## src/rtl/button_press_pkg.sv

```systemverilog
// Shared types and constants for the multi-channel push-button detector.
package button_press_pkg;

  typedef enum logic [1:0] {
    IDLE         = 2'd0,
    PRESS_WAIT   = 2'd1,
    HELD         = 2'd2,
    RELEASE_WAIT = 2'd3
  } chan_state_e;

  // Synchroniser flops come out of reset as "released".
  localparam logic SYNC_RST = 1'b1;

  function automatic int unsigned max3(input int unsigned a, input int unsigned b,
                                       input int unsigned c);
    int unsigned m;
    m = (a > b) ? a : b;
    return (m > c) ? m : c;
  endfunction

endpackage

```

## src/rtl/button_press_chan.sv

```systemverilog
// One button channel: 2-FF synchroniser, debounce FSM, press pulse and held level.
// Auto-repeat pulses while held are built only with BUTTON_PRESS_REPEAT_EN.
module button_press_chan
  import button_press_pkg::*;
#(
  parameter int DEBOUNCE      = 4,
  parameter int CNT_W         = 16,
  parameter int REPEAT_DELAY  = 50,
  parameter int REPEAT_PERIOD = 10
) (
  input  logic clk,
  input  logic rst,
  input  logic button_in,
  output logic button_out,
  output logic button_held
);

  localparam logic [CNT_W-1:0] ONE     = CNT_W'(1);
  localparam logic [CNT_W-1:0] DB_LAST = CNT_W'(DEBOUNCE - 1);

  // Leaves a visibly named block in the hierarchy if the counters are too narrow.
  if (longint'(max3(DEBOUNCE, REPEAT_DELAY, REPEAT_PERIOD)) >= (longint'(1) << CNT_W))
  begin : g_cnt_w_too_small
  end

  logic [1:0] sync_q;
  logic       synced;

  always_ff @(posedge clk or posedge rst) begin
    if (rst) sync_q <= {2{SYNC_RST}};
    else     sync_q <= {sync_q[0], button_in};
  end

  assign synced = sync_q[1];

  chan_state_e      state_q, state_d;
  logic [CNT_W-1:0] cnt_q, cnt_d;
  logic             held_q, held_d;
  logic             press_d, pulse_d, out_q;

  always_ff @(posedge clk or posedge rst) begin
    if (rst) begin
      state_q <= IDLE;
      cnt_q   <= '0;
      held_q  <= 1'b0;
      out_q   <= 1'b0;
    end else begin
      state_q <= state_d;
      cnt_q   <= cnt_d;
      held_q  <= held_d;
      out_q   <= pulse_d;
    end
  end

  always_comb begin
    state_d = state_q;
    cnt_d   = cnt_q;
    held_d  = held_q;
    press_d = 1'b0;
    unique case (state_q)
      IDLE: begin
        cnt_d = '0;
        if (!synced) begin
          if (DEBOUNCE == 1) begin
            state_d = HELD;
            held_d  = 1'b1;
            press_d = 1'b1;
          end else begin
            state_d = PRESS_WAIT;
            cnt_d   = ONE;
          end
        end
      end
      PRESS_WAIT: begin
        if (synced) begin
          state_d = IDLE;
          cnt_d   = '0;
        end else if (cnt_q == DB_LAST) begin
          state_d = HELD;
          cnt_d   = '0;
          held_d  = 1'b1;
          press_d = 1'b1;
        end else begin
          cnt_d = cnt_q + ONE;
        end
      end
      HELD: begin
        if (synced) begin
          if (DEBOUNCE == 1) begin
            state_d = IDLE;
            cnt_d   = '0;
            held_d  = 1'b0;
          end else begin
            state_d = RELEASE_WAIT;
            cnt_d   = ONE;
          end
        end
      end
      RELEASE_WAIT: begin
        // A low sample here is a release bounce: back to HELD without a pulse.
        if (!synced) begin
          state_d = HELD;
          cnt_d   = '0;
        end else if (cnt_q == DB_LAST) begin
          state_d = IDLE;
          cnt_d   = '0;
          held_d  = 1'b0;
        end else begin
          cnt_d = cnt_q + ONE;
        end
      end
      default: begin
        state_d = IDLE;
        cnt_d   = '0;
        held_d  = 1'b0;
      end
    endcase
  end

`ifdef BUTTON_PRESS_REPEAT_EN
  localparam logic [CNT_W-1:0] RD = CNT_W'(REPEAT_DELAY);
  localparam logic [CNT_W-1:0] RP = CNT_W'(REPEAT_PERIOD);

  logic             enter_held, stay_held, rep_fire, rep_first_q;
  logic [CNT_W-1:0] rep_cnt_q;

  assign enter_held = (state_d == HELD) && (state_q != HELD);
  assign stay_held  = (state_d == HELD) && (state_q == HELD);
  // rep_cnt_q counts edges since the last pulse (or since entering HELD).
  assign rep_fire   = stay_held && (rep_cnt_q == (rep_first_q ? RD : RP));

  always_ff @(posedge clk or posedge rst) begin
    if (rst) begin
      rep_cnt_q   <= '0;
      rep_first_q <= 1'b1;
    end else if (enter_held || rep_fire) begin
      rep_cnt_q   <= ONE;
      rep_first_q <= enter_held;
    end else if (stay_held) begin
      rep_cnt_q   <= rep_cnt_q + ONE;
    end else begin
      rep_cnt_q   <= '0;
      rep_first_q <= 1'b1;
    end
  end

  assign pulse_d = press_d | rep_fire;
`else
  assign pulse_d = press_d;
`endif

  assign button_out  = out_q;
  assign button_held = held_q;

endmodule

```

## src/rtl/button_press_multi.sv

```systemverilog
// Multi-channel push-button detector: CHANNELS independent debounced channels.
// Define BUTTON_PRESS_REPEAT_EN to enable auto-repeat pulses while a button is held.
module button_press_multi #(
  parameter int CHANNELS      = 4,
  parameter int DEBOUNCE      = 4,
  parameter int CNT_W         = 16,
  parameter int REPEAT_DELAY  = 50,
  parameter int REPEAT_PERIOD = 10
) (
  input  logic                clk,
  input  logic                rst,
  input  logic [CHANNELS-1:0] button_in,
  output logic [CHANNELS-1:0] button_out,
  output logic [CHANNELS-1:0] button_held
);

  for (genvar g = 0; g < CHANNELS; g++) begin : g_chan
    button_press_chan #(
      .DEBOUNCE     (DEBOUNCE),
      .CNT_W        (CNT_W),
      .REPEAT_DELAY (REPEAT_DELAY),
      .REPEAT_PERIOD(REPEAT_PERIOD)
    ) u_chan (
      .clk        (clk),
      .rst        (rst),
      .button_in  (button_in[g]),
      .button_out (button_out[g]),
      .button_held(button_held[g])
    );
  end

endmodule

```

## config.mk

```make
export PLATFORM = asap7
export DESIGN_NAME = button_press_multi
export DESIGN_NICKNAME = d
export VERILOG_FILES = /design/src/rtl/button_press_pkg.sv /design/src/rtl/button_press_chan.sv /design/src/rtl/button_press_multi.sv
export SDC_FILE = /design/constraint.sdc
export NUM_CORES = 1
export LEC_CHECK = 0
export ABC_AREA = 1
export BUFFER_PORTS_ARGS = -buffer_cell BUFx2_ASAP7_75t_R
export CORE_MARGIN = 1.5
export CORE_UTILIZATION = 25
export CORNER = TC
export CTS_CLUSTER_SIZE = 8
export DETAILED_ROUTE_END_ITERATION = 6
export GPL_TIMING_DRIVEN = 0
export HOLD_SLACK_MARGIN = 15.0
export PLACE_DENSITY = 0.5
export RECOVER_POWER = 25
export SYNTH_ARGS = -nofsm -noshare
export SYNTH_HDL_FRONTEND = slang
export SYNTH_SLANG_ARGS = --single-unit
```

## constraint.sdc

```tcl
# times in ps, capacitances in fF
create_clock -name clk -period 600 [get_ports clk]
set_input_delay 120 -clock clk [delete_from_list [all_inputs] [get_ports clk]]
set_output_delay 120 -clock clk [all_outputs]
set_load 0.5 [all_outputs]
```

# After elaboration in Yosys (flattened, before gate mapping)
# Cells that the tools add are included.
# word_totals
ff_bits	88
elab_cells	172
inputBits	6
# op_classes
n_eq_ne	48
mux	84
n_reduce_logical	16
addsub	4
# ops
cell	n
2-to-1 mux 16 bit	16
one-hot mux 16 bit (4 select lines)	4
adder 16 x 1 -> 16 bit (second input constant)	4
== test 16 x 2 -> 1 bit (second input constant)	4
2-to-1 mux 2 bit	24
2-to-1 mux 1 bit	32
inequality test 2 x 1 -> 1 bit (second input constant)	16
one-hot mux 2 bit (4 select lines)	4
AND reduction 5 bit	4
== test 2 bit (second input constant)	8
inequality test 2 bit (second input constant)	8
AND reduction 4 bit	4
inequality test 3 x 1 -> 1 bit (second input constant)	4
inequality test 3 bit (second input constant)	4
== test 2 x 1 -> 1 bit (second input constant)	4
zero test 2 bit	4
one-hot mux 1 bit (2 select lines)	4
nonzero test 2 bit	4

# Depth between registers and ports, before layout
# Gate-level depths: netlist (run 1).
# depth
word_depth	4
depth_mapped	9
depth_no_buf	8

# Hierarchy
# From an unflattened synthesis (run 1), not the netlist that was laid out.
# hier_totals
hier_cells	625
area_unflattened_um2	86.430
# modules_own_cells
module	n_inst	area_per_inst_um2	cells_each	seq_area_each_um2
button_press_chan (g_chan[1].u_chan ...)	2	21.549	157	8.340
button_press_chan (g_chan[3].u_chan)	1	23.066	165	8.340
button_press_chan (g_chan[0].u_chan)	1	20.266	146	8.340

# Worst setup path after synthesis (run 1)
# No wires, ideal clock.
# synth_path
path_kind	register -> register
start	register g_chan[3].u_chan.sync_q[1]
end	register g_chan[3].u_chan.cnt_q[8]
slack_ps	339.8
synth_period_minus_slack_ps	260.2
stages_incl_launch_ff	8
path_buffers	1
setup_ps	19.9
required_ps	580.1
t_arrival_ps	240.3
path_cell_list	DFFASRHQNx1 XNOR2x1 NAND2x2 INVx2 OAI21x1 NAND2x2 BUFx6f AND3x2
# synth_via
elab_chain_cells	2
# synth_rtl
item	line	text
start, declared	button_press_chan.sv:26	logic [1:0] sync_q;
start signal, assigned	button_press_chan.sv:30	if (rst) sync_q <= {2{SYNC_RST}};
start signal, assigned	button_press_chan.sv:31	else sync_q <= {sync_q[0], button_in};
2-to-1 mux 16 bit, on equally long branches	button_press_chan.sv:101, button_press_chan.sv:75	
one-hot mux 16 bit (4 select lines)	button_press_chan.sv:60	unique case (state_q)
end signal, assigned	button_press_chan.sv:49	cnt_q <= cnt_d;
end, declared	button_press_chan.sv:37	logic [CNT_W-1:0] cnt_q, cnt_d;
# Several ways; a longest one is shown, not always the timed one.
# A chain may end at the register's enable or synchronous reset.

==> flow_metrics.tcl, run 1 <==
set metrics [dict create \
    fp.dieW_um 21.12 \
    slowest_delay_ps 114 \
    rsz0062_at_grt "no" \
    clk_latency_ps 67 \
    yosys.area.top_type_share_pct 40.64 \
    track_usage_pct 3.635 \
    final_core_util_pct 28.77 \
    finalHoldViolations 0 \
    clk_pin_slew_ps 27 \
    setup_viol 0 \
    syn2layout_area_growth_pct 13.00 \
    dp_hpwl_um 961.4 \
    wl_per_cell_um 1.519 \
    post-cts-setup-buffers 0 \
    nets 713 \
    fmax_ghz 3.113 \
    outcome "finished, final reports clean" \
    cts_hold_buf 0 \
    critical_path_buf_inv_count 3 \
    synth_top_flop_cell "DFFASRHQNx1" \
    row_count 66 \
    die_y_um 21.12 \
    worst_pin_slew_ps 275.3 \
    wl_m2_um 605 \
    grt_pass1_wl_um 2172 \
    total_power_mw 0.4821 \
    clock-sinks 88 \
    yosysWarnings 1 \
    vdd_drop_max_v 0.001227 \
    async_flop_share_pct 100.0 \
    grt_pass1_vias 4542 \
    fin_tns_setup_ps 0 \
    finClkSkew_ps 5.097 \
    start_util_pct 25.46 \
    report.final.slew_viol_count 0 \
    syn_area_sq_um 82.09 \
    yosys.area.top_type "DFFASRHQNx1" \
    hold_path.class "flip-flop to flip-flop" \
    syn-mean-instance-area_sq_um 0.1382 \
    ant_nets 0 \
    drt_wl_total_um 1282 \
    path_common_cell "BUFx2" \
    final_area_sq_um 92.76 \
    crit_type "primary input to async pin" \
    portBuffers 13 \
    fin_crit_ps 321.3 \
    relSlewSlack_pct 13.95 \
    antennaDiodeCount 0 \
    clk_path_buf_depth 2 \
    die_area_sq_um 446.1 \
    core_area_sq_um 322.4 \
    required_ps 649 \
    synth_seq_cells 88 \
    whs_ps 43.42 \
    drt-vias-per-instance 5.754 \
    crit_chain "BUFx2 -> INVx1 -> BUFx2" \
    max_cap_viol_count 0 \
    boundaryPins 14 \
    cts_tree "built" \
    drtIter0Drc 77 \
    synthTopCellsByArea "DFFASRHQNx1 (41%), NAND2x1 (11%), NOR2x1 (9.0%)" \
    dpl_cell_area_sq_um 91.36 \
    gp_congestion 0.5090 \
    crit_slowest_cell "INVx1" \
    synthCells 594 \
    path_max_fanout 33 \
    cts_resized 0 \
    cp_top_family "buffers and inverters" \
    p_per_area_nw_per_um2 5197 \
    drive_above_1_share_pct 18.68 \
    grt_start_max_net_pins 34 \
    vias 4856 \
    wl_m4_um 37 \
    crit_path_end_kind "async pin" \
    cp-start-kind "primary input" \
    cts_root_buf "BUFx4" \
    min_period_over_period_pct 53.54 \
    dr_wl_m3_um 615 \
    drc 0 \
    h-tree-depth 3 \
    ys_types 36 \
    dr.pass1.iters 3 \
    cts_made_buffers 9 \
    overflow 0 \
    crit_arrival_ps 371 \
    p_leak_nw 62.60 \
    ys_seq_area_share_pct 40.64 \
]
cell usage after synthesis (7+ instances only):
master and count:
DFFASRHQNx1 88, NAND3x1 10, NAND2x1 103, AO21x1 12
AND2x2 25, INVx1 79, OR3x1 10, BUFx2 8
AND3x1 17, AND3x2 9, NOR2x2 7, NOR3x1 17
NOR2x1 84, AOI21x1 14, OAI22x1 8, OAI21x1 36
XOR2x2 12
layer usage:
metal  track usage [%]  vias to the layer above  share of wire, %
M1                   -                     1988                 -
M2               8.881                     2783                47
M3               6.887                       68                48
M4              0.9069                       17               2.9
M5               1.083                        0               1.8
M6                   0                        0                 0
M7                   0                        -                 0
logic make-up (layout without fill, tap and decap cells):
kind of cell | count (synthesis) | after routing | synth area share (%)
xor+xnor | 18 | 18 | 3.552
simple gates | 304 | 304 | 37.42
buf+inv | 103 | 134 | 6.803
other cells | 1 | 88 | 0.05329
flops | 88 | 88 | 40.64
compound gates | 80 | 80 | 11.53
registers in the layout (all words and copies together), names as in the netlist:
register	flops
g_chan.u_chan.sync_q	8
g_chan.u_chan.button_held	4
g_chan.u_chan.button_out	4
g_chan.u_chan.cnt_q	64
g_chan.u_chan.state_q	8
power by group:
| group | switching [mW] | leakage [nW] | total [mW] | internal, mW |
|---|---|---|---|---|
| clock network | 0.0611 | 2.00 | 0.104 | 0.0428 |
| logic | 0.130 | 47.4 | 0.205 | 0.0750 |
| registers | 0.0291 | 13.2 | 0.174 | 0.144 |
metrics by stage:
stage,instances,setup slack (ps)
floorplan,681,132.0
global route,844,257.1
global placement,826,0.1066
CTS,844,291.4
finish,844,278.7
detailed placement,828,314.3
worst paths after layout:
path                                              end  slack (ps)                         start  cells after the start
min reg2reg                g_chan[3].u_chan.sync_q[1]          43    g_chan[3].u_chan.sync_q[0]                      1
max                        g_chan[3].u_chan.sync_q[0]         279                           rst                      3
min                        g_chan[3].u_chan.sync_q[1]          43    g_chan[3].u_chan.sync_q[0]                      1
max reg2reg                g_chan[1].u_chan.cnt_q[13]         313     g_chan[1].u_chan.cnt_q[0]                      8
max in group clk                       button_held[2]         296  g_chan[2].u_chan.button_held                      3
min in group asynchronous  g_chan[2].u_chan.cnt_q[13]         119                           rst                      2
cells in the final DEF, fill, tap and decap left out, types with 4 or more instances in the layout:
cell and count:
NOR2x2 7, AND3x2 9, NAND2x2 6, BUFx6f 5, AND4x1 4, AND2x2 25
INVx1 79, AND3x4 5, XOR2x2 12, XNOR2x2 4, OAI22x1 8, OR3x1 10
TIEHIx1 88, NAND2x1 103, NAND3x1 10, BUFx2 23, AND3x1 17, NOR2x1 84
DFFASRHQNx1 88, AO21x1 12, BUFx4 9, INVx2 6, NOR3x1 17, INVx4 4
OAI21x1 36, AOI21x1 14
layout make-up:
cell class	instances	area [sq um]
Buffer	13	1.312
Clock buffer	12	1.341
Clock inverter	4	0.3353
Fill cell	1552	229.6
Inverter	90	4.272
Multi-Input combinational cell	402	43.10
Sequential cell	88	33.36
Tap cell	132	3.849
Tie cell	88	3.849
Timing Repair Buffer	15	1.341
(Power assumes the default switching activity.)
==> run 2: changes to the inputs <==
--- a/config.mk
+++ b/config.mk
@@ -5,7 +5,7 @@
 export SDC_FILE = /design/constraint.sdc
 export NUM_CORES = 1
 export LEC_CHECK = 0
-export ABC_AREA = 1
+export ABC_AREA = 0
 export BUFFER_PORTS_ARGS = -buffer_cell BUFx2_ASAP7_75t_R
 export CORE_MARGIN = 1.5
 export CORE_UTILIZATION = 25
@@ -14,7 +14,7 @@
 export DETAILED_ROUTE_END_ITERATION = 6
 export GPL_TIMING_DRIVEN = 0
 export HOLD_SLACK_MARGIN = 15.0
-export PLACE_DENSITY = 0.5
+export PLACE_DENSITY = 0.52
 export RECOVER_POWER = 25
 export SYNTH_ARGS = -nofsm -noshare
 export SYNTH_HDL_FRONTEND = slang
==> constraint.sdc (replaced) <==
# times in ps, capacitances in fF
create_clock -name clk -period 260 [get_ports clk]
set_input_delay 52 -clock clk [delete_from_list [all_inputs] [get_ports clk]]
set_output_delay 52 -clock clk [all_outputs]
set_load 0.5 [all_outputs]
==> run 2 against run 1 <==
Net effect: the run now ends with setup timing unresolved; total power grew 120%; first-iteration DRC count is 77% higher; count of clock-buffer cells in the layout is 1 lower; clock skew down 0.53 ps; critical path depth grew 2; setup slack lost 300 ps; via count down 7.7%; sequential share of layout area grew 4.0 points; combinational power up 130%; sequential cell count stayed put; worst hold slack lost 9.1 ps; largest cell class is now sequential cells; highest routed layer unchanged.
==> flow_metrics.tcl, run 2 <==
set metrics [dict create \
    gp_congestion 0.5285 \
    grt_pass1_wl_um 1896 \
    largest_register_ffs 64 \
    fin_crit_ps 279.4 \
    yosys.area.top_type "DFFASRHQNx1" \
    relSlewSlack_pct 24.51 \
    fmax_ghz 3.580 \
    drc 0 \
    reg2reg_slack_ps -19 \
    syn_area_sq_um 63.09 \
    nets 611 \
    path_max_fanout 4 \
    crit_path_end_kind "flip-flop" \
    finClkSkew_ps 4.566 \
    final_core_util_pct 33.65 \
    whs_path_depth 4 \
    cp-start-kind "flip-flop" \
    vdd_drop_max_v 0.003422 \
    dr_wl_m3_um 598 \
    rr_startpoint "g_chan[0].u_chan.cnt_q[5]" \
    ant_nets 0 \
    outcome "complete, but fails checks" \
    wl_m2_um 487 \
    ys_seq_area_share_pct 52.88 \
    ys_types 30 \
    core_area_sq_um 247.8 \
    drt_wl_total_um 1169 \
    layout_setup_ws_ps -19.35 \
    wl_per_cell_um 1.612 \
    clk_latency_ps 66 \
    cts_made_buffers 9 \
    cts_root_buf "BUFx4" \
    min_to "g_chan[1].u_chan.sync_q[0]" \
    final_area_sq_um 83.38 \
    synthTopCellsByArea "DFFASRHQNx1 (53%), AND3x1 (6.8%), XOR2x2 (4.8%)" \
    setup_viol 38 \
    crit_type "flip-flop to flip-flop" \
    place_ws_ps -37.57 \
    drtIter0Drc 136 \
    dp_hpwl_um 720.8 \
    dpl_cell_area_sq_um 72.11 \
    required_ps 312 \
    synth_most_common_cell "DFFASRHQNx1" \
    cts_tree "built" \
    yosysWarnings 1 \
    overflow 0 \
    regMostFlops "g_chan.u_chan.cnt_q" \
    nFillCells 1184 \
    portBuffers 13 \
    row_count 58 \
    total_power_mw 1.074 \
    clk_path_buf_depth 2 \
    p_leak_nw 68.98 \
    antennaDiodeCount 0 \
    reg2reg_depth 5 \
    final_cell_mix "DFFASRHQNx1 (88), TIEHIx1 (88), BUFx3 (77)" \
    synth_seq_cells 88 \
    vias 4483 \
    syn2layout_area_growth_pct 32.17 \
    worst_pin_slew_ps 241.6 \
    die_y_um 18.89 \
    violations "setup timing" \
    crit_arrival_ps 331 \
    dr.pass1.iters 4 \
    max_cap_viol_count 0 \
    h-tree-depth 3 \
    grt_pass1_vias 4129 \
    die_area_sq_um 356.6 \
    start_util_pct 25.46 \
    yosys-top-cells-count "DFFASRHQNx1 (88), AND3x1 (49), NAND2x1 (31), INVx1 (28), OAI21x1 (23)" \
    async_flop_share_pct 100.0 \
    finalHoldViolations 0 \
    report.final.slew_viol_count 0 \
    syn-mean-instance-area_sq_um 0.1597 \
    clock-sinks 88 \
    fp.dieW_um 18.89 \
    track_usage_pct 3.889 \
    yosys.area.top_type_share_pct 52.88 \
    hold_start "button_in[1]" \
    synthCells 395 \
    boundaryPins 14 \
    wl_m4_um 57 \
    whs_ps 34.33 \
    clk_pin_slew_ps 26 \
    grt_start_max_net_pins 41 \
    drt-vias-per-instance 6.183 \
    rsz0062_at_grt "yes" \
    min_period_over_period_pct 107.4 \
    hold_path.class "primary input to flip-flop" \
    largestRegisters "g_chan.u_chan.cnt_q: 64 flops, g_chan.u_chan.state_q: 8 flops, g_chan.u_chan.sync_q: 8 flops" \
    synth_top_flop_cell "DFFASRHQNx1" \
    p_per_area_nw_per_um2 12880 \
    rr_endpoint "g_chan[0].u_chan.cnt_q[14]" \
    drive_above_1_share_pct 36.62 \
]
## run 2: cell types whose count changed after synthesis, sizes merged, moves of 8 or more
cell | before | now
AND2 | 25 | 17
OAI21 | 36 | 23
NAND3 | 13 | 1
NOR2 | 91 | 9
AND3 | 31 | 52
INV | 90 | 28
AND4 | 4 | 12
NAND2 | 109 | 31
NOR3 | 17 | 0
OR3 | 10 | 20
OR4 | 1 | 18
AOI21 | 14 | 5
## run 2: worst max path at each step
stage                         startpoint                    endpoint  slack, ps
6_report       g_chan[0].u_chan.cnt_q[5]  g_chan[0].u_chan.cnt_q[14]        -19
5_1_grt        g_chan[0].u_chan.cnt_q[7]  g_chan[0].u_chan.cnt_q[14]        -25
4_1_cts        g_chan[3].u_chan.cnt_q[6]  g_chan[3].u_chan.cnt_q[13]        -34
3_5_place_dp   g_chan[1].u_chan.cnt_q[5]  g_chan[1].u_chan.cnt_q[15]        -38
3_3_place_gp                         rst  g_chan[1].u_chan.sync_q[0]        -40
2_1_floorplan  g_chan[1].u_chan.cnt_q[5]  g_chan[1].u_chan.cnt_q[15]        -23
## run 2: final cells by class
type                    instances  area, sq um  share of cell area, %
plain buffers                  17        1.750                  2.098
clock buffers                  11        1.196                  1.434
clock inverters                 4       0.3499                 0.4197
inverters                      28        1.268                  1.521
multi-input cells             259        27.70                  33.22
flip-flops and latches         88        33.36                  40.01
well taps                     116        3.383                  4.057
tie cells                      88        3.849                  4.616
repair buffers                114        10.53                  12.62
## run 2: logic make-up (layout without fill, tap and decap cells)
family	after synthesis	in the layout	synth area share, %
and+or+nand+nor	180	180	26.32
DFF	88	88	52.88
AOI/OAI and AO/OA	59	59	11.23
buffers and inverters	47	174	4.414
xor gates and xnor gates	20	20	5.084
other	1	88	0.06933
## run 2: routing by layer
| layer | share of wire (%) | GRT usage (%) |
|---|---|---|
| M2 | 42 | 8.696 |
| M3 | 51 | 7.884 |
| M4 | 4.9 | 0.9708 |
| M5 | 2.1 | 1.399 |
| M6 | 0 | 0 |
| M7 | 0 | 0 |
## run 2: where the power goes
group	switching (mW)	internal [mW]
combinational	0.232	0.245
clock	0.140	0.0900
sequential	0.0411	0.326
## run 2: worst max-delay path, stage by stage, from the launching register on
cell and delay (ps):
DFFASRHQNx1 73, OR3x1 40, OR5x1 51, OR3x1 44, XOR2x2 38, AND2x2 19
## run 2: stage by stage
| stage | cells | setup TNS (ps) |
|---|---|---|
| 5_1_grt | 725 | -558.8 |
| 2_1_floorplan | 482 | -157.6 |
| 3_5_place_dp | 613 | -952.3 |
| 6_report | 725 | -310.6 |
| 4_1_cts | 701 | -323.9 |
| 3_3_place_gp | 611 | -1177 |
## run 2: repair_timing
action	in CTS	in global routing
hold buffers	12	2
setup endpoints to repair	59	51
setup buffers	60	22
pin swaps	32	39
cloned	1	2
endpoints found under the hold margin	25	2
gates resized for setup	19	20
